[config.mk]
export PLATFORM = ihp-sg13g2
export DESIGN_NAME = bram_sp_gen_flat
export DESIGN_NICKNAME = d
export VERILOG_FILES = /design/src/rtl/bram_pkg.sv /design/src/rtl/bram_sp_gen_if.sv /design/src/rtl/bram_out_reg.sv /design/src/rtl/bram_sp_gen.sv /design/src/flat_wrapper.sv
export SDC_FILE = /design/constraint.sdc
export NUM_CORES = 2
export LEC_CHECK = 0
export BUFFER_PORTS_ARGS = -buffer_cell sg13g2_buf_2
export CORE_MARGIN = 20
export CORE_UTILIZATION = 55
export DETAILED_ROUTE_END_ITERATION = 7
export PLACE_DENSITY = 0.8
export SYNTH_ARGS = -nofsm -noshare
export SYNTH_HDL_FRONTEND = slang
export SYNTH_SLANG_ARGS = --single-unit
[constraint.sdc]
create_clock -name CLK -period 2 [get_ports CLK]
set_clock_uncertainty 0.2 [all_clocks]
set_input_delay 0.4 -clock CLK [delete_from_list [all_inputs] [get_ports CLK]]
set_output_delay 0.4 -clock CLK [all_outputs]
set_load 0.01 [all_outputs]
[src/rtl/bram_pkg.sv]
// bram_pkg: write-mode encodings, parameter limits and clog2 shared by the BRAM files
package bram_pkg;
  typedef enum int {
    WRITE_FIRST = 0,
    READ_FIRST  = 1,
    NO_CHANGE   = 2
  } wmode_e;
  localparam int WIDTH_MIN = 1;
  localparam int WIDTH_MAX = 64;
  localparam int DEPTH_MIN = 2;
  localparam int DEPTH_MAX = 16384;
  function automatic int clog2(input int n);
    int r;
    r = 1;
    for (int i = 0; i < 31; i++) if ((1 << i) < n) r = i + 1;
    return r;
  endfunction
endpackage

[src/rtl/bram_sp_gen_if.sv]
// bram_sp_gen_if: single-port RAM access bus with requester and memory views
interface bram_sp_gen_if #(
  parameter int WIDTH = 8,
  parameter int AW    = 9
);
  logic             EN;
  logic             WE;
  logic [AW-1:0]    ADDR;
  logic [WIDTH-1:0] DI;
  logic [WIDTH-1:0] DO;
  logic             VALID;
  modport master (output EN, WE, ADDR, DI, input DO, VALID);
  modport slave  (input EN, WE, ADDR, DI, output DO, VALID);
endinterface

[src/rtl/bram_out_reg.sv]
// bram_out_reg: data register with load enable plus a valid bit, both reset synchronously
module bram_out_reg #(
  parameter int               WIDTH = 8,
  parameter logic [WIDTH-1:0] SRVAL = '0
) (
  input  logic             CLK,
  input  logic             RST,
  input  logic             ld_i,
  input  logic             v_i,
  input  logic [WIDTH-1:0] d_i,
  output logic [WIDTH-1:0] q_o,
  output logic             v_o
);
  logic [WIDTH-1:0] q_q, q_d;
  logic             v_q;
  // data only moves on a load; otherwise the last result is held
  always_comb q_d = ld_i ? d_i : q_q;
  // reset wins over any load and drops valid; valid otherwise follows its input every edge
  always_ff @(posedge CLK) begin
    if (RST) begin
      q_q <= SRVAL;
      v_q <= 1'b0;
    end else begin
      q_q <= q_d;
      v_q <= v_i;
    end
  end
  assign q_o = q_q;
  assign v_o = v_q;
endmodule

[src/rtl/bram_sp_gen.sv]
// bram_sp_gen: generic single-port block RAM with selectable write mode and optional output register
module bram_sp_gen
  import bram_pkg::*;
#(
  parameter int               WIDTH      = 8,
  parameter int               DEPTH      = 512,
  parameter int               WRITE_MODE = WRITE_FIRST,
  parameter int               DO_REG     = 0,
  parameter logic [WIDTH-1:0] SRVAL      = '0,
  parameter logic [WIDTH-1:0] INIT_VAL   = '0
) (
  input logic          CLK,
  input logic          RST,
  bram_sp_gen_if.slave bus
);
  localparam int AW = clog2(DEPTH);
  localparam bit WF = WRITE_MODE == WRITE_FIRST;
  localparam bit NC = WRITE_MODE == NO_CHANGE;
  if (WIDTH < WIDTH_MIN || WIDTH > WIDTH_MAX || DEPTH < DEPTH_MIN || DEPTH > DEPTH_MAX ||
      WRITE_MODE < 0 || WRITE_MODE > 2 || DO_REG < 0 || DO_REG > 1) begin : g_bad_param
    $error("bram_sp_gen: illegal parameters WIDTH=%0d DEPTH=%0d WRITE_MODE=%0d DO_REG=%0d",
           WIDTH, DEPTH, WRITE_MODE, DO_REG);
  end
  logic [WIDTH-1:0] mem [DEPTH] = '{default: INIT_VAL};
  logic             in_rng, lat_ld, lat_v;
  logic [WIDTH-1:0] rd_data, lat_d, lat_q;
  // out-of-range addresses read as zero; a NO_CHANGE write neither loads nor marks valid
  always_comb begin
    in_rng  = 32'(bus.ADDR) < DEPTH;
    rd_data = in_rng ? mem[bus.ADDR] : '0;
    lat_d   = (bus.WE && WF) ? bus.DI : rd_data;
    lat_ld  = bus.EN && !(bus.WE && NC);
  end
  // memory ignores reset so a write issued during reset still lands
  always_ff @(posedge CLK) begin
    if (bus.EN && bus.WE && in_rng) mem[bus.ADDR] <= bus.DI;
  end
  bram_out_reg #(.WIDTH(WIDTH), .SRVAL(SRVAL)) u_lat (
    .CLK  (CLK),
    .RST  (RST),
    .ld_i (lat_ld),
    .v_i  (lat_ld),
    .d_i  (lat_d),
    .q_o  (lat_q),
    .v_o  (lat_v)
  );
  if (DO_REG == 1) begin : g_do_reg
    bram_out_reg #(.WIDTH(WIDTH), .SRVAL(SRVAL)) u_out (
      .CLK  (CLK),
      .RST  (RST),
      .ld_i (1'b1),
      .v_i  (lat_v),
      .d_i  (lat_q),
      .q_o  (bus.DO),
      .v_o  (bus.VALID)
    );
  end else begin : g_no_reg
    assign bus.DO    = lat_q;
    assign bus.VALID = lat_v;
  end
endmodule

[src/flat_wrapper.sv]
// flat-port wrapper written by rule: the top's interface ports become plain ports
module bram_sp_gen_flat import bram_pkg::*;
#(
  parameter int               WIDTH      = 8,
  parameter int               DEPTH      = 512,
  parameter int               WRITE_MODE = WRITE_FIRST,
  parameter int               DO_REG     = 0,
  parameter logic [WIDTH-1:0] SRVAL      = '0,
  parameter logic [WIDTH-1:0] INIT_VAL   = '0
)
  (CLK, RST, bus_EN, bus_WE, bus_ADDR, bus_DI, bus_DO, bus_VALID);
  bram_sp_gen_if #(.WIDTH(WIDTH), .AW(9)) bus_i ();
  input logic CLK;
  input logic RST;
  input wire logic [$bits(bus_i.EN)-1:0] bus_EN;
  input wire logic [$bits(bus_i.WE)-1:0] bus_WE;
  input wire logic [$bits(bus_i.ADDR)-1:0] bus_ADDR;
  input wire logic [$bits(bus_i.DI)-1:0] bus_DI;
  output wire logic [$bits(bus_i.DO)-1:0] bus_DO;
  output wire logic [$bits(bus_i.VALID)-1:0] bus_VALID;
  assign bus_i.EN = bus_EN;
  assign bus_i.WE = bus_WE;
  assign bus_i.ADDR = bus_ADDR;
  assign bus_i.DI = bus_DI;
  assign bus_DO = bus_i.DO;
  assign bus_VALID = bus_i.VALID;
  bram_sp_gen #(.WIDTH(WIDTH), .DEPTH(DEPTH), .WRITE_MODE(WRITE_MODE), .DO_REG(DO_REG), .SRVAL(SRVAL), .INIT_VAL(INIT_VAL)) u_core (.CLK(CLK), .RST(RST), .bus(bus_i));
endmodule
Word level (Yosys, flattened, before mapping)
Memory sizes are Yosys's and may differ from the RTL's. A register that Yosys moved wholly into a read port is not among the register bits. Index checks and enable logic that the tools add are counted.

Multiplexer cells: 2. Reduce and logical (&&, ||, !) cells: 1.

Operators by type and width (count): 1-bit two-way mux (2); 1-bit logical AND (1).

Register bits: 1. Bits in writable memories: 4096. Bits of input ports: 21. Memories kept: 1.

Memory list: u_core.mem (words 512, width 8, rd ports 1, clocked after Yosys merged registers in 1, wr ports 1, RTL line bram_sp_gen.sv:24) `logic [WIDTH-1:0] mem [DEPTH] = '{default: INIT_VAL};`.

Depth between registers and ports, before layout
Depth after elaboration: 3. Gate-level depth with buffers: 13. Depth with buffers taken out: 8.

Modules after synthesis
Synthesis repeated with hierarchy kept, for this count alone.

Cell total of the unflattened synthesis: 15218. Area, all modules: 355694.9 um^2.

Modules (own cells, without submodules): bram_sp_gen (instances 1, cells each 15182, area each 355010.9 um^2); bram_out_reg (instances 1, cells each 36, area each 684.0 um^2).

Least setup slack after synthesis
OpenSTA, ideal clock, no wires.

Path type: input to register. Start point: input bus_ADDR[1]. End point: register u_core.u_lat.q_q[0] (netlist: u_core.u_lat.q_o[0]), read port of u_core.mem. Library setup time: 0.124 ns. Arrival: 1.643 ns. Path slack: 0.032 ns. Stages on the path: 10. Path buffers: 4. Path through: buf_16 -> buf_8 -> buf_8 -> buf_4 -> mux4_1 -> mux4_1 -> a22oi_1 -> nand4_1 -> nor4_2 -> o21ai_1.

RTL lines: from (decl) (RTL line flat_wrapper.sv:17) `input wire logic [$bits(bus_i.ADDR)-1:0] bus_ADDR;`; to (decl) (RTL line bram_out_reg.sv:14) `logic [WIDTH-1:0] q_q, q_d;`.

==> summary.json <==
{
  "run_status": {
    "failed_checks": "fanout limit, setup timing",
    "run_status": "complete, but fails checks"
  },
  "yosys": {
    "yosysWarningCount": 1,
    "post_synth.cell_area_avg_um2": 27.7,
    "post_synth_main_area_contributors": "sg13g2_dfrbpq_1, sg13g2_mux2_1, sg13g2_mux4_1",
    "yosysSeqAreaShare_pct": 56.9,
    "synth.top_cells.by_count": "sg13g2_mux2_1, sg13g2_dfrbpq_1, sg13g2_mux4_1",
    "syn_inst": 12800,
    "cell_type_with_the_largest_total_area_after_synthesis": "sg13g2_dfrbpq_1",
    "synth.top_cell.area_share_pct": 56.9,
    "synth.distinct_cells": 38,
    "yosysMostFrequentCell": "sg13g2_mux2_1",
    "postSynthRegisterBits": 4105,
    "synth-main-ff-cell": "sg13g2_dfrbpq_1",
    "synth.cell_area_mm2": 0.353
  },
  "critical_path": {
    "r2r_setup_slack_ns": -0.38,
    "ff_to_ff_end": "u_core.u_lat.q_o[4]",
    "critical_path.endpoint": "u_core.u_lat.q_o[4]",
    "required_ns": 2.23,
    "arrival_ns": 2.91,
    "critical_path.startpoint_type": "input pin",
    "cp-startpoint": "bus_ADDR[8]",
    "reg2reg_depth": 7,
    "crit_path_top_delay_cell": "sg13g2_o21ai_1",
    "setup.worst_path.class": "in -> reg",
    "timing.critical_path.cells": "buf_2, nand3b_1, buf_8, buf_1, nor2_2, buf_8, buf_4, a22oi_1, o21ai_1, nor3_1, buf_2, o21ai_1, a221oi_1, a221oi_1",
    "worstReg2RegStart": "u_core.mem[402][4]",
    "cp_slowest_stage_delay_ns": 0.37,
    "end_kind": "flop",
    "worst-path-max-fanout": 8
  },
  "placed_design": {
    "sum_of_net_half_perimeters_after_detailed_placement_mm": 689,
    "buffer_ports.inserted": 29,
    "place_inst": 18700,
    "gp_congestion": 0.631,
    "dpl-instance-area_mm2": 0.409
  },
  "layout": {
    "final_net_count": 19500,
    "filler_cell_count": 24400,
    "final_cell_area_excluding_filler_cells_mm2": 0.444,
    "layout.cells.non_filler": 19500,
    "finish.utilization_pct": 69.5,
    "share_of_cells_above_drive_strength_1_pct": 15.3,
    "layout_overhead_on_the_synthesized_area_pct": 25.7
  },
  "routing": {
    "drt.antenna.violating_nets": 0,
    "drt_iter0_markers": 11100,
    "drt_first_pass_iters": 6,
    "vias_per_inst": 6.63,
    "route.detailed.drc": 0,
    "routed_wire_length_per_instance_um": 46.1,
    "routed_wirelength_mm": 901,
    "via_count": 129000
  },
  "timing": {
    "timing_worst_slew_pin_value_ns": 0.599,
    "timing.final.ws_setup_ns": -0.678,
    "timing_hold_violations_final": 0,
    "period_share_pct": 134,
    "setup_viol_count_final": 887,
    "whs_ns": 0.112,
    "finalSetupTns_ns": -27.04,
    "post_layout_minimum_cycle_time_ns": 2.68,
    "timing.max_slew.rel_slack_pct": 76.1,
    "grt_setup_unrepaired": "yes",
    "timing.fmax_mhz": 373,
    "max_fanout_violation_count": 5,
    "report.final.slew_viol_count": 0
  },
  "clock_network": {
    "cts.path.max_buffers": 5,
    "path_clk_slew_ns": 0.03,
    "clkLatencyLatePin_ns": 0.58,
    "tritoncts_num_sinks": 4105,
    "htreeDepth": 7,
    "clock_tree.root_cell": "sg13g2_buf_16",
    "tritoncts": "built",
    "numCtsBuffers": 711
  },
  "power_and_ir_drop": {
    "switching_share_pct": 15.7,
    "vdd_drop_max_v": 0.0105,
    "clock_power_share_pct": 38.8,
    "power_switching_w": 0.0316,
    "static-leakage-power_nw": 16200,
    "seq_power_share_pct": 56.4,
    "p_per_area_mw_per_mm2": 453,
    "power.internal_w": 0.170,
    "combPwrFrac_pct": 4.8
  },
  "die": {
    "initial_core_util_pct": 55.3,
    "chipWidth_um": 842,
    "top_level_ports": 30,
    "fp.coreArea_mm2": 0.639,
    "die_h_um": 842,
    "total_die_area_mm2": 0.708,
    "well_tap_count": 0,
    "placement_rows": 211
  },
  "grt": {
    "grt_max_degree": 17,
    "grt_overflow_total": 0,
    "antenna_found_initial": 17,
    "grt_pass1_vias": 132000,
    "groute.usage.overall_pct": 15.8,
    "grt_first_pass_wirelength_mm": 1240
  },
  "job": {
    "maxCapViolCount": 0
  },
  "hold_path": {
    "timing.hold.worst.class": "reg -> reg"
  }
}
==> layout by cell type, fill, tap and decap left out, types with 4 or more instances in the layout <==
cell,count
sg13g2_buf_4,697
sg13g2_a22oi_1,247
sg13g2_nor4_1,9
sg13g2_a221oi_1,70
sg13g2_a21oi_1,72
sg13g2_nor2_1,192
sg13g2_inv_2,4
sg13g2_dfrbpq_1,4097
sg13g2_nand2_2,14
sg13g2_or2_1,22
sg13g2_mux2_2,14
sg13g2_and2_1,26
sg13g2_nand2_1,520
sg13g2_buf_8,716
sg13g2_nor2b_1,7
sg13g2_nand2b_1,148
sg13g2_nor4_2,20
sg13g2_and2_2,5
sg13g2_o21ai_1,198
sg13g2_nor2_2,15
sg13g2_buf_1,1307
sg13g2_nand4_1,51
sg13g2_tiehi,4105
sg13g2_a21o_1,18
sg13g2_dlygate4sd3_1,12
sg13g2_nand3_1,113
sg13g2_nand3b_1,5
sg13g2_inv_1,10
sg13g2_or4_1,5
sg13g2_dfrbpq_2,8
sg13g2_antennanp,12
sg13g2_mux4_1,1001
sg13g2_buf_2,612
sg13g2_a21oi_2,8
sg13g2_nor3_1,29
sg13g2_nor3_2,23
sg13g2_mux2_1,4241
sg13g2_buf_16,849
==> per-layer routing <==
layer	track usage, %	up-vias	part of all wire [%]	routed length (µm)
Metal5	0.808	-	1.7	15400
Metal4	2.40	466	8.0	71800
Metal3	25.2	5781	43	389000
Metal2	36.0	62500	47	425000
Metal1	-	60600	-	-
==> critical path: cells and delay by family <==
family / cells / cell delay [ns]
AND/OR/NAND/NOR: 3 / 0.59
buffers and inverters: 6 / 0.82
AO/OA/AOI/OAI: 5 / 1.08
==> layout make-up <==
cell class                 instances  area (µm²)  share of cell area, %
timing repair buffer            3479       48400                   10.9
clock buffer                     714       32400                   7.29
antenna                           12        65.3                 0.0147
tie                             4105       29800                   6.71
multi-input combinational       7089      132000                   29.8
sequential                      4105      201000                   45.3
clock inverter                     1        5.44                0.00123
inverter                          14        88.9                 0.0200
==> worst min path at each step <==
| stage | from | to | slack, ns | cells after the start |
|---|---|---|---|---|
| after floorplan | u_core.mem[27][6] | u_core.mem[27][6] | 0.1 | 1 |
| after global placement | u_core.mem[219][5] | u_core.mem[219][5] | 0.11 | 1 |
| after detailed placement | u_core.mem[75][4] | u_core.mem[75][4] | 0.11 | 1 |
| after CTS | bus_DI[1] | u_core.u_lat.q_o[1] | 0.04 | 7 |
| after global routing | bus_DI[1] | u_core.mem[438][1] | 0.03 | 4 |
| final | u_core.mem[416][7] | u_core.mem[416][7] | 0.11 | 1 |
==> flip-flops by register name, summed over array words and instances, names as in the netlist <==
register          flops
u_core.mem         4096
u_core.u_lat.q_o      8
u_core.u_lat.v_o      1
==> kinds of logic after synthesis <==
family / after synthesis / share of synthesized area (%)
and+or+nand+nor: 1219 / 2.88
other: 1 / 0.00205
buffers and inverters: 1577 / 5.75
AOI/OAI and AO/OA: 614 / 1.83
muxes: 5256 / 32.6
DFF: 4105 / 56.9
==> through the flow <==
| step | total power, W | worst slack, ns |
|---|---|---|
| 2_1_floorplan | 0.120 | 0.0320 |
| 3_3_place_gp | 0.123 | -1.40 |
| 3_5_place_dp | 0.123 | -1.45 |
| 4_1_cts | 0.200 | -0.255 |
| 5_1_grt | 0.204 | -0.344 |
| 6_report | 0.201 | -0.678 |
==> power groups by stage <==
stage	registers, W	logic (W)	clock network, W
final	0.113	0.00965	0.0782
after global routing	0.113	0.0101	0.0807
after CTS	0.113	0.00920	0.0776
after detailed placement	0.114	0.00894	0
after global placement	0.114	0.00886	0
after floorplan	0.114	0.00589	0
==> timing repair <==
action | CTS | global route
pin swaps | 89 | 60
endpoints found under the setup margin | 2687 | 316
hold buffers | 12 | 0
endpoints found under the hold margin | 86 | 0
setup buffers | 29 | 31
gates resized for setup | 208 | 93
Power figures use the tool's default switching activity.
